===== src/rtl/matmul_seq_unit.sv =====
// matmul_seq_unit: handshaked N x N unsigned matrix multiplier.
// Produces one result element per cycle in row-major order.
// The result array persists across jobs so that accumulate mode can add onto it.
// Each element can either clamp or wrap, and a sticky flag records
// whether any element of the current job overflowed.
module matmul_seq_unit #(
    parameter int N  = 4,
    parameter int W  = 4,
    parameter int OW = 8
) (
    input  logic                clk,
    input  logic                rst,
    input  logic                start,
    output logic                in_ready,
    input  logic [N*N*W-1:0]    matrixA,
    input  logic [N*N*W-1:0]    matrixB,
    input  logic                acc_en,
    input  logic                sat_en,
    output logic [N*N*OW-1:0]   result,
    output logic                out_valid,
    input  logic                out_ready,
    output logic                busy,
    output logic                ovf
);

    localparam int NN = N * N;
    localparam int EW = (NN > 1) ? $clog2(NN) : 1;
    // Full dot-product width: N products of two W-bit values.
    localparam int DW = 2 * W + $clog2(N);
    // One extra bit so that dot + previous result never loses a carry.
    localparam int SW = ((DW > OW) ? DW : OW) + 1;
    localparam logic [SW-1:0] MAXV = SW'({OW{1'b1}});

    typedef enum logic [1:0] {
        IDLE    = 2'd0,
        COMPUTE = 2'd1,
        DONE    = 2'd2
    } state_t;

    state_t               state;
    logic [EW-1:0]        e;
    logic [NN*W-1:0]      a_q;
    logic [NN*W-1:0]      b_q;
    logic                 acc_q;
    logic                 sat_q;
    logic [NN*OW-1:0]     result_q;
    logic                 ovf_q;

    int                   row;
    int                   col;
    logic [W-1:0]         a_el;
    logic [W-1:0]         b_el;
    logic [2*W-1:0]       prod;
    logic [DW-1:0]        dot;
    logic [OW-1:0]        old;
    logic [SW-1:0]        sum;
    logic                 over;
    logic [OW-1:0]        wval;

    // Dot product of row i of A with column j of B for the current element.
    // The sum is then formed at full width, and the clamp or wrap value is chosen.
    always_comb begin
        row  = int'(e) / N;
        col  = int'(e) % N;
        a_el = '0;
        b_el = '0;
        prod = '0;
        dot  = '0;
        for (int k = 0; k < N; k++) begin
            a_el = a_q[(row * N + k) * W +: W];
            b_el = b_q[(k * N + col) * W +: W];
            prod = a_el * b_el;
            dot  = dot + DW'(prod);
        end
        old  = acc_q ? result_q[int'(e) * OW +: OW] : '0;
        sum  = SW'(dot) + SW'(old);
        over = (sum > MAXV);
        wval = (sat_q && over) ? {OW{1'b1}} : sum[OW-1:0];
    end

    // Job control: capture on accept, write one element per cycle, hold until drained.
    always_ff @(posedge clk or negedge rst) begin
        if (!rst) begin
            state    <= IDLE;
            e        <= '0;
            a_q      <= '0;
            b_q      <= '0;
            acc_q    <= 1'b0;
            sat_q    <= 1'b0;
            result_q <= '0;
            ovf_q    <= 1'b0;
        end else begin
            case (state)
                IDLE: begin
                    if (start) begin
                        a_q   <= matrixA;
                        b_q   <= matrixB;
                        acc_q <= acc_en;
                        sat_q <= sat_en;
                        ovf_q <= 1'b0;
                        e     <= '0;
                        state <= COMPUTE;
                    end
                end
                COMPUTE: begin
                    result_q[int'(e) * OW +: OW] <= wval;
                    if (over) begin
                        ovf_q <= 1'b1;
                    end
                    if (e == EW'(NN - 1)) begin
                        state <= DONE;
                    end else begin
                        e <= e + 1'b1;
                    end
                end
                DONE: begin
                    if (out_ready) begin
                        state <= IDLE;
                    end
                end
                default: state <= IDLE;
            endcase
        end
    end

    assign in_ready  = (state == IDLE);
    assign busy      = (state == COMPUTE);
    assign out_valid = (state == DONE);
    assign result    = result_q;
    assign ovf       = ovf_q;

endmodule


===== config.mk =====
export PLATFORM = asap7
export DESIGN_NAME = matmul_seq_unit
export DESIGN_NICKNAME = d
export VERILOG_FILES = /design/src/rtl/matmul_seq_unit.sv
export SDC_FILE = /design/constraint.sdc
export NUM_CORES = 1
export LEC_CHECK = 0
export BUFFER_PORTS_ARGS = -buffer_cell BUFx2_ASAP7_75t_R
export CELL_PAD_IN_SITES_DETAIL_PLACEMENT = 1
export CELL_PAD_IN_SITES_GLOBAL_PLACEMENT = 1
export CORE_MARGIN = 1
export CORE_UTILIZATION = 47
export CORNER = TC
export DETAILED_ROUTE_END_ITERATION = 8
export MAX_ROUTING_LAYER = M5
export PLACE_DENSITY = 0.85
export SETUP_SLACK_MARGIN = 20.0
export SKIP_CTS_REPAIR_TIMING = 1
export SYNTH_ARGS = -nofsm -noshare
export SYNTH_HDL_FRONTEND = slang
export SYNTH_SLANG_ARGS = --single-unit

===== constraint.sdc =====
# times in ps, capacitances in fF
create_clock -name clk -period 1170 [get_ports clk]
set_clock_uncertainty 20 [all_clocks]
set_input_delay 234 -clock clk [delete_from_list [all_inputs] [get_ports clk]]
set_output_delay 234 -clock clk [all_outputs]
set_load 3 [all_outputs]

==> results of run 1 <==
path summary, 6_finish.rpt:
check	startpoint	endpoint	cells after the start
worst max-delay path	e[2]	result[93]	25
worst min-delay path	ovf	ovf	1
worst max register to register	e[2]	result[93]	25
worst min register to register	ovf	ovf	1
max in group asynchronous	rst	b_q[43]	3
min in group asynchronous	rst	result[6]	1
sequential cells by signal, indices dropped and copies added, names as in the netlist:
signal,flops
result,128
b_q,64
sat_q,1
e,4
a_q,64
ovf,1
acc_q,1
state,2
cell usage after synthesis, drive strengths merged:
cell type	number	area share (%)
INV	279	5.2
DFFASRHQN	265	42
AO21	195	7.2
NAND2	161	5.9
NOR2	148	5.4
BUF	109	3.6
OA211	102	5.0
OA21	94	4.0
OR3	92	3.4
AND2	83	3.1
FA	48	4.1
OR2	45	1.7
OAI21	34	1.7
XNOR2	33	2.2
AND3	29	1.1
AOI21	18	0.88
XOR2	15	1.0
MAJ	12	0.66
OR4	11	0.47
AND4	5	0.21
OR5	3	0.15
AO22	2	0.11
AOI211	2	0.15
NAND3	2	0.19
OA22	2	0.12
AND5	1	0.049
AO221	1	0.061
OAI22	1	0.061
TIEHI	1	0.018
cells in the final DEF, fill, tap and decap left out, types with 3 or more instances in the layout:
master	n
XNOR2x2	33
NOR2x1	147
AND2x2	82
FAx1	48
DFFASRHQNx1	265
TIEHIx1	265
BUFx8	4
AO21x1	190
NAND2x1	160
MAJx2	12
OAI21x1	34
OR5x1	3
AND3x1	28
BUFx10	8
AOI21x1	18
BUFx2	266
OR4x1	11
INVx1	276
AO21x2	5
AND4x1	5
BUFx3	14
OA21x2	94
BUFx16f	14
XOR2x2	14
OA211x2	102
OR2x2	45
OR3x1	92
per-stage QoR:
stage	setup slack (ps)	instances	utilization (%)
6_report	54.29	2426	54.52
5_1_grt	24.84	2426	54.52
4_1_cts	30.17	2418	54.23
3_5_place_dp	37.55	2392	52.97
3_3_place_gp	51.24	2392	52.97
2_1_floorplan	132.7	2057	-
worst register-to-register path, stage delays in order, from the launching register on:
cell         delay [ps]
DFFASRHQNx1          72
BUFx6f               43
OR2x2               111
OAI21x1              12
AO21x2               38
AND2x2               29
XNOR2x2              36
XNOR2x2              30
FAx1                 55
XNOR2x2              48
FAx1                 43
INVx1                19
FAx1                 41
INVx1                19
FAx1                 71
NOR2x1               35
NAND2x2              24
FAx1                 28
MAJx2                39
AO221x1              32
AOI21x1              25
NOR2x2               42
BUFx6f               46
OR4x1                53
NAND3x2              63
AOI21x1              29
cell type report:
class,instances,area (sq um)
clock inverter,2,0.1895
clock buffer,24,6.182
tap,166,4.841
inverter,279,12.26
tie,265,11.59
multi-input combinational,1139,116.5
sequential,265,100.5
fill,3629,229.0
timing repair buffer,286,22.42
layer usage:
layer	track usage (%)	wire, um	share of wire (%)	up-vias
M1	-	-	-	6292
M2	28.72	2203	35	9949
M3	26.44	3163	50	1190
M4	2.992	694	11	193
M5	2.699	209	3.3	0
M6	-	0	0	0
M7	-	0	0	-
kinds of logic after synthesis:
group	after synthesis	synth area share, %
other	1	0.01839
DFF	265	42.23
and+or+nand+nor	580	21.65
adders and majority gates	60	4.780
xor gates and xnor gates	48	3.242
buffers and inverters	388	8.801
AOI/OAI and AO/OA	451	19.29
==> results by group, run 1 <==
Clock tree
  – CTS tree: done
  – Bufs on Longest Clock Path: 3
  – Clock latency on the worst-skew pair: between 80 and 90 ps
  – CTS Buf Count: 16
  – Root Buffer Master: BUFx8
  – # clock sinks: between 200 and 300
  – Clock transition at path regs: around 17 ps
  – H-Tree Depth: 1

Min path
  – Min-delay worst type: flip-flop to flip-flop

Timing
  – Final Critical Period: approximately 1100 ps
  – Worst relative slew slack: -1.034%
  – Final Cycle Share: between 90% and 100%
  – Pins Over Slew Limit: 13
  – RSZ-0062 raised after global routing: no
  – Slew of the pin with the lowest slew margin: roughly 320 ps
  – Final setup violation count: 0
  – Total Neg Setup Slack: 0 ps
  – Hold Slack: between 40 and 50 ps
  – F_max: between 800 and 900 MHz
  – Final hold viol count: 0

Run status
  – Status: finished, violations left
  – Failing checks: slew limit

Yosys
  – Post-Syn Area: approximately 240 sq um
  – Unique masters post-synth: 40
  – Avg Cell Area, Syn: roughly 0.13 sq um
  – #FFs+latches synth: roughly 270
  – Seq/Total Area, Yosys: 42.23%
  – Ys Warns: 1
  – Post-Synthesis Cells: around 1800

GRT
  – GR Util All Layers: between 15 and 20%
  – Vias in the first global route: between 15000 and 20000
  – Largest net degree at the start of global routing: 180
  – GRT Residual Overflow: 0
  – First-pass GRT wire length: roughly 9.4 mm

Worst setup path
  – Worst setup SP type: flip-flop
  – Critical path required time: approximately 1200 ps
  – Critical path class: flip-flop to flip-flop
  – Crit-path most repeated cell: FAx1
  – Max FO, Critical Path: 79
  – CP max stage delay: approximately 72 ps
  – Arrival time at the worst endpoint: roughly 1200 ps
  – Critical path buffers and inverters: 4
  – CP endpoint kind: flip-flop
  – Reg2Reg Setup Slack: about 54 ps
  – CP top delay family: simple AND/OR/NAND/NOR gates
  – Slowest-stage cell, CP: DFFASRHQNx1

Routing
  – Vias: about 18000
  – DR DRC count: 0
  – Avg WL per Cell: 2.585 um
  – Routed WL: approximately 6.3 mm
  – Via-to-Cell Ratio: between 7 and 8
  – Pre-antenna DRT Iters: 4
  – First DRT Iteration DRCs: 478
  – Post-route ant nets: 0

Floorplan
  – Initial Util: between 40% and 50%
  – Core Region: 503.4 sq um
  – Die Span Y: 24.50 um
  – Die area: around 600 sq um
  – Die X: ~24 um
  – Top Ports: 266
  – Num rows: 83

Layout
  – Final Instance Area: around 270 sq um
  – Antenna cell count: 0
  – Final #Nets: approximately 2400
  – Synthesis-to-finish area growth: 15.37%
  – Share of cells above drive strength 1: between 30% and 40%

Placement
  – Post-DP HPWL: 4.749 mm
  – Placer congestion estimate: roughly 0.65
  – Placed Area: ~270 sq um
  – # port buffers: approximately 270

Flow run
  – Max cap viols: 0
Power of run 1 is not shown: default switching activity piles up to over one toggle a cycle in this logic, so the estimate is an artifact.
==> run 2: changes to the inputs <==
--- a/config.mk
+++ b/config.mk
@@ -13,7 +13,7 @@
 export CORNER = TC
 export DETAILED_ROUTE_END_ITERATION = 8
 export MAX_ROUTING_LAYER = M5
-export PLACE_DENSITY = 0.85
+export PLACE_DENSITY = 0.88
 export SETUP_SLACK_MARGIN = 20.0
 export SKIP_CTS_REPAIR_TIMING = 1
 export SYNTH_ARGS = -nofsm -noshare
==> run 2 against run 1 <==
  * The run now ends clean
  * Hold slack about the same
  * Count of clock-buffer cells in the layout down 5
  * Register-to-register slack better by 23 ps
  * Core utilization down 0.18 points
  * Wire length about the same
  * Sequential share of layout area is 0.12 points higher
  * Worst setup slack better by 23 ps
  * Sequential cell count stayed put
  * Global-route usage rose by 0.064 points
==> results by group, run 2 (synthesized netlist as in run 1, its figures left out) <==
Worst setup path
  – CP max stage delay: 98 ps (was 72 ps)
  – Critical path class: flip-flop to flip-flop (unchanged)
  – Max FO, Critical Path: 119 (was 79)
  – Reg2Reg Setup Slack: 77 ps (was 54 ps)
  – Critical path required time: 1217 ps (was 1224 ps)
  – Slowest-stage cell, CP: FAx1 (was DFFASRHQNx1)
  – Crit-path most repeated cell: FAx1 (unchanged)
  – Worst setup SP type: flip-flop (unchanged)
  – CP endpoint kind: flip-flop (unchanged)
  – Arrival time at the worst endpoint: 1139 ps (was 1170 ps)
  – Worst-path cell chain: BUFx10, OR2x2, OAI21x1, AO21x1, AND2x2, INVx1, FAx1, FAx1, INVx1, FAx1, INVx1, FAx1, INVx1, FAx1, INVx1, FAx1, FAx1, MAJx2, AO221x1, AOI21x1, NOR2x1, BUFx3, OR2x2, OA21x2

GRT
  – First-pass GRT wire length: 9.440 mm (was 9.420 mm)
  – GRT Residual Overflow: 0 (unchanged)
  – Vias in the first global route: 16680 (was 16610)
  – GR Util All Layers: 16.34% (was 16.28%)
  – Largest net degree at the start of global routing: 137 (was 180)

Layout
  – Antenna cell count: 0 (unchanged)
  – Share of cells above drive strength 1: 31.27% (was 31.37%)
  – Final #Nets: 2430 (was 2434)
  – Most frequent cells in the layout: INVx1 (276), DFFASRHQNx1 (265), TIEHIx1 (265), BUFx2 (264), AO21x1 (190) (was INVx1 (276), BUFx2 (266), DFFASRHQNx1 (265), TIEHIx1 (265), AO21x1 (190))
  – Max reg flops: 128 (unchanged)
  – Synthesis-to-finish area growth: 14.99% (was 15.37%)
  – Fillers: 3633 (was 3629)
  – Post-Layout Cell Count: 2424 (was 2426)
  – Most common cell after layout, fill and taps aside: INVx1 (unchanged)

Timing
  – Final hold viol count: 0 (unchanged)
  – F_max: 915.2 MHz (was 896.3 MHz)
  – Final Cycle Share: 93.39% (was 95.36%)
  – Final Critical Period: 1093 ps (was 1116 ps)
  – Total Neg Setup Slack: 0 ps (unchanged)
  – Worst relative slew slack: 0.01396% (was -1.034%)
  – Slew of the pin with the lowest slew margin: 320.0 ps (was 323.3 ps)
  – RSZ-0062 raised after global routing: no (unchanged)
  – Pins Over Slew Limit: 0 (was 13)
  – Final setup violation count: 0 (unchanged)

Placement
  – Placed cells: 2395 (was 2392)
  – Placer congestion estimate: 0.6450 (was 0.6478)
  – # port buffers: 265 (unchanged)
  – Post-DP HPWL: 4.781 mm (was 4.749 mm)

Clock tree
  – Clock latency on the worst-skew pair: 90 ps (was 87 ps)
  – CTS Buf Count: 16 (unchanged)
  – CTS tree: done (unchanged)
  – H-Tree Depth: 1 (unchanged)
  – Bufs on Longest Clock Path: 3 (unchanged)
  – Root Buffer Master: BUFx8 (unchanged)
  – # clock sinks: 265 (unchanged)
  – Clock transition at path regs: 18 ps (was 17 ps)

Routing
  – Vias: 17650 (was 17620)
  – Post-route ant nets: 0 (unchanged)
  – First DRT Iteration DRCs: 535 (was 478)
  – DR DRC count: 0 (unchanged)
  – Via-to-Cell Ratio: 7.280 (was 7.265)
  – Avg WL per Cell: 2.586 um (was 2.585 um)
  – Top Metal Used: M5 (unchanged)
  – WL M2: 2.183 mm (was 2.203 mm)
  – M4 wire length: 739 um (was 694 um)
  – Routed WL: 6.268 mm (was 6.271 mm)
  – Pre-antenna DRT Iters: 4 (unchanged)
  – WL M3: 3.168 mm (was 3.163 mm)

Min path
  – Min-delay worst type: flip-flop to flip-flop (unchanged)

Flow run
  – Max cap viols: 0 (unchanged)

Run status
  – Status: finished clean (was finished, violations left)

Floorplan
  – Die area: 600.2 sq um (unchanged)
  – Num rows: 83 (unchanged)
  – Core Region: 503.4 sq um (unchanged)
  – Die Span Y: 24.50 um (unchanged)
  – Top Ports: 266 (unchanged)
  – Die X: 24.50 um (unchanged)
  – Initial Util: 47.26% (unchanged)
==> run 2: critical path, delay by kind of cell, from the launching register on <==
family	cells	cell delay, ps
AND/OR/NAND/NOR	4	171
adder cells (fa/ha/maj)	8	440
buffers and inverters	7	227
AO/OA/AOI/OAI	5	118
flip-flops	1	67
==> run 2: metal layers <==
metal	GRT usage [%]	vias up
M1	-	6288
M2	29.15	9916
M3	26.67	1279
M4	2.888	164
M5	2.331	0
M6	-	0
M7	-	-
==> run 2: path summary, 6_finish.rpt <==
path | startpoint | end | cells after the start
min reg2reg | ovf | ovf | 1
max | e[0] | result[19] | 24
max reg2reg | e[0] | result[19] | 24
min | ovf | ovf | 1
min in group asynchronous | rst | result[3] | 1
max in group asynchronous | rst | b_q[35] | 3
==> run 2: layout make-up <==
cell class | instances | area, sq um | area share, %
clock inverter | 9 | 1.152 | 0.4210
multi-input combinational | 1139 | 116.5 | 42.57
tap | 166 | 4.841 | 1.769
timing repair buffer | 282 | 21.55 | 7.877
tie | 265 | 11.59 | 4.237
clock buffer | 19 | 5.249 | 1.919
sequential | 265 | 100.5 | 36.72
inverter | 279 | 12.26 | 4.482
==> run 2: through the flow <==
stage	hold slack, ps	util [%]	cell area, sq um	setup WS [ps]
after global placement	43.77	52.98	266.7	110.7
after detailed placement	43.80	52.98	266.7	89.81
after global routing	45.41	54.34	273.6	34.24
after floorplan	35.33	-	249.4	132.7
after CTS	43.25	54.25	273.1	84.69
final	42.81	54.34	273.6	77.31
Power of run 2 is left out for the same reason.
==> run 3: changes to the inputs <==
--- a/config.mk
+++ b/config.mk
@@ -6,14 +6,12 @@
 export NUM_CORES = 1
 export LEC_CHECK = 0
 export BUFFER_PORTS_ARGS = -buffer_cell BUFx2_ASAP7_75t_R
-export CELL_PAD_IN_SITES_DETAIL_PLACEMENT = 1
-export CELL_PAD_IN_SITES_GLOBAL_PLACEMENT = 1
 export CORE_MARGIN = 1
-export CORE_UTILIZATION = 47
+export CORE_UTILIZATION = 55
 export CORNER = TC
 export DETAILED_ROUTE_END_ITERATION = 8
 export MAX_ROUTING_LAYER = M5
-export PLACE_DENSITY = 0.88
+export PLACE_DENSITY = 0.83
 export SETUP_SLACK_MARGIN = 20.0
 export SKIP_CTS_REPAIR_TIMING = 1
 export SYNTH_ARGS = -nofsm -noshare
==> run 3 against run 2 <==
  * Hold slack got worse by 1.3 ps
  * Critical endpoint unchanged
  * Sequential share of layout area decreased by 0.12 points
  * Register-to-register slack got worse by 12 ps
  * Wire length shrank 8.2%
  * Core utilization increased by 10 points
  * Critical path depth unchanged
  * The flow now finishes with violations (slew limit)
  * Design area is 0.31% higher
  * Worst setup slack lost 12 ps
  * Critical path type unchanged
  * Die area fell by 13%
==> results by group, run 3 (synthesized netlist as in run 1, its figures left out) <==
Worst setup path
  – CP top delay family: adder cells (unchanged)
  – CP max stage delay: 99 ps (was 98 ps)
  – CP endpoint kind: flip-flop (unchanged)
  – Critical path required time: 1236 ps (was 1217 ps)
  – Arrival time at the worst endpoint: 1171 ps (was 1139 ps)
  – Critical path buffers and inverters: 7 (unchanged)
  – Crit-path most repeated cell: FAx1 (unchanged)
  – Reg2Reg Setup Slack: 65 ps (was 77 ps)
  – Slowest-stage cell, CP: FAx1 (unchanged)
  – RR Endpoint: result[19] (unchanged)
  – Worst-path cell chain: BUFx3, OR2x2, OAI21x1, AO21x1, AND2x2, INVx1, FAx1, FAx1, INVx1, FAx1, INVx1, FAx1, INVx1, FAx1, INVx1, FAx1, FAx1, MAJx2, AO221x1, AOI21x1, NOR2x1, BUFx3, OR2x2, OA21x2 (was BUFx10, OR2x2, OAI21x1, AO21x1, AND2x2, INVx1, FAx1, FAx1, INVx1, FAx1, INVx1, FAx1, INVx1, FAx1, INVx1, FAx1, FAx1, MAJx2, AO221x1, AOI21x1, NOR2x1, BUFx3, OR2x2, OA21x2)
  – Worst r2r src: e[2] (was e[0])
  – Max FO, Critical Path: 53 (was 119)
  – Critical path class: flip-flop to flip-flop (unchanged)
  – Worst R2R Path Depth: 24 (unchanged)
  – Worst setup SP type: flip-flop (unchanged)

Timing
  – Final Cycle Share: 94.44% (was 93.39%)
  – Final Critical Period: 1105 ps (was 1093 ps)
  – Final setup violation count: 0 (unchanged)
  – Worst relative slew slack: -14.73% (was 0.01396%)
  – F_max: 905.0 MHz (was 915.2 MHz)
  – RSZ-0062 raised after global routing: no (unchanged)
  – Final hold viol count: 0 (unchanged)
  – Pins Over Slew Limit: 112 (was 0)
  – Slew of the pin with the lowest slew margin: 367.1 ps (was 320.0 ps)
  – Total Neg Setup Slack: 0 ps (unchanged)

Flow run
  – Max cap viols: 0 (unchanged)

Layout
  – Antenna cell count: 0 (unchanged)
  – Most frequent cells in the layout: BUFx2 (277), INVx1 (276), DFFASRHQNx1 (265), TIEHIx1 (265), AO21x1 (190) (was INVx1 (276), DFFASRHQNx1 (265), TIEHIx1 (265), BUFx2 (264), AO21x1 (190))
  – Synthesis-to-finish area growth: 15.35% (was 14.99%)
  – Most common cell after layout, fill and taps aside: BUFx2 (was INVx1)
  – Fillers: 2164 (was 3633)
  – Final #Nets: 2442 (was 2430)
  – Share of cells above drive strength 1: 32.05% (was 31.27%)
  – Max reg flops: 128 (unchanged)

GRT
  – Largest net degree at the start of global routing: 138 (was 137)
  – First-pass GRT wire length: 8.797 mm (was 9.440 mm)
  – GRT Residual Overflow: 0 (unchanged)
  – GR Util All Layers: 17.46% (was 16.34%)
  – Vias in the first global route: 16120 (was 16680)

Floorplan
  – Top Ports: 266 (unchanged)
  – Die X: 22.80 um (was 24.50 um)
  – Initial Util: 55.91% (was 47.26%)
  – Die area: 519.7 sq um (was 600.2 sq um)
  – Die Span Y: 22.80 um (was 24.50 um)
  – Num rows: 76 (was 83)
  – Core Region: 425.5 sq um (was 503.4 sq um)

Clock tree
  – Bufs on Longest Clock Path: 3 (unchanged)
  – Clock transition at path regs: 16 ps (was 18 ps)
  – Root Buffer Master: BUFx4 (was BUFx8)
  – CTS tree: done (unchanged)
  – H-Tree Depth: 1 (unchanged)
  – Clock latency on the worst-skew pair: 109 ps (was 90 ps)
  – # clock sinks: 265 (unchanged)
  – CTS Buf Count: 31 (was 16)

Min path
  – WHS Path Cells: 1 (unchanged)
  – Hold Startpoint: ovf (unchanged)
  – Hold worst-path end: ovf (unchanged)
  – Min-delay worst type: flip-flop to flip-flop (unchanged)

Routing
  – First DRT Iteration DRCs: 667 (was 535)
  – Post-route ant nets: 0 (unchanged)
  – DR DRC count: 0 (unchanged)
  – Avg WL per Cell: 2.362 um (was 2.586 um)
  – Pre-antenna DRT Iters: 5 (was 4)
  – Via-to-Cell Ratio: 7.222 (was 7.280)
  – Vias: 17590 (was 17650)
  – Routed WL: 5.755 mm (was 6.268 mm)

Run status
  – Failing checks: slew limit
  – Status: finished, violations left (was finished clean)

Placement
  – Placer congestion estimate: 0.6416 (was 0.6450)
  – Post-DP HPWL: 4.360 mm (was 4.781 mm)
  – # port buffers: 265 (unchanged)
## run 3: metal layers
metal | vias up | track usage [%] | routed length [um]
M1 | 6326 | - | -
M2 | 9570 | 31.83 | 1849
M3 | 1489 | 27.36 | 2820
M4 | 208 | 3.631 | 882
M5 | 0 | 2.916 | 203
M6 | 0 | - | 0
M7 | - | - | 0
## run 3: worst max path at each step
stage / slack, ps / start / endpoint / cells after the start
after global routing: 24 / e[2] / result[19] / 24
after detailed placement: 92 / e[2] / result[19] / 24
after floorplan: 133 / e[2] / result[77] / 29
after CTS: 88 / e[2] / result[19] / 24
final: 65 / e[2] / result[19] / 24
after global placement: 116 / e[2] / result[19] / 24
## run 3: cell type report
type / count / area [sq um] / share of cell area (%)
well taps: 152 / 4.432 / 1.615
flip-flops and latches: 265 / 100.5 / 36.61
multi-input cells: 1139 / 116.5 / 42.44
repair buffers: 279 / 21.00 / 7.651
tie cells: 265 / 11.59 / 4.224
clock buffers: 54 / 7.961 / 2.901
clock inverters: 3 / 0.2624 / 0.09563
inverters: 279 / 12.26 / 4.468
## run 3: worst register-to-register path: stages (launching register included)
cell	delay [ps]
DFFASRHQNx1	71
BUFx3	64
OR2x2	75
OAI21x1	11
AO21x1	32
AND2x2	28
INVx1	16
FAx1	63
FAx1	52
INVx1	20
FAx1	41
INVx1	19
FAx1	44
INVx1	19
FAx1	42
INVx1	18
FAx1	99
FAx1	65
MAJx2	38
AO221x1	27
AOI21x1	18
NOR2x1	34
BUFx3	68
OR2x2	72
OA21x2	28
## run 3: stage by stage
step / setup WS (ps) / hold WS [ps] / area [sq um] / instances / utilization [%]
finish: 65.08 / 41.49 / 274.4 / 2436 / 64.49
global route: 23.97 / 43.48 / 274.4 / 2436 / 64.49
CTS: 87.76 / 43.21 / 274.4 / 2436 / 64.49
detailed placement: 91.94 / 43.58 / 266.2 / 2379 / 62.56
global placement: 116.4 / 43.88 / 266.2 / 2379 / 62.56
floorplan: 132.7 / 35.33 / 249.4 / 2057 / -
Power of run 3 is left out for the same reason.
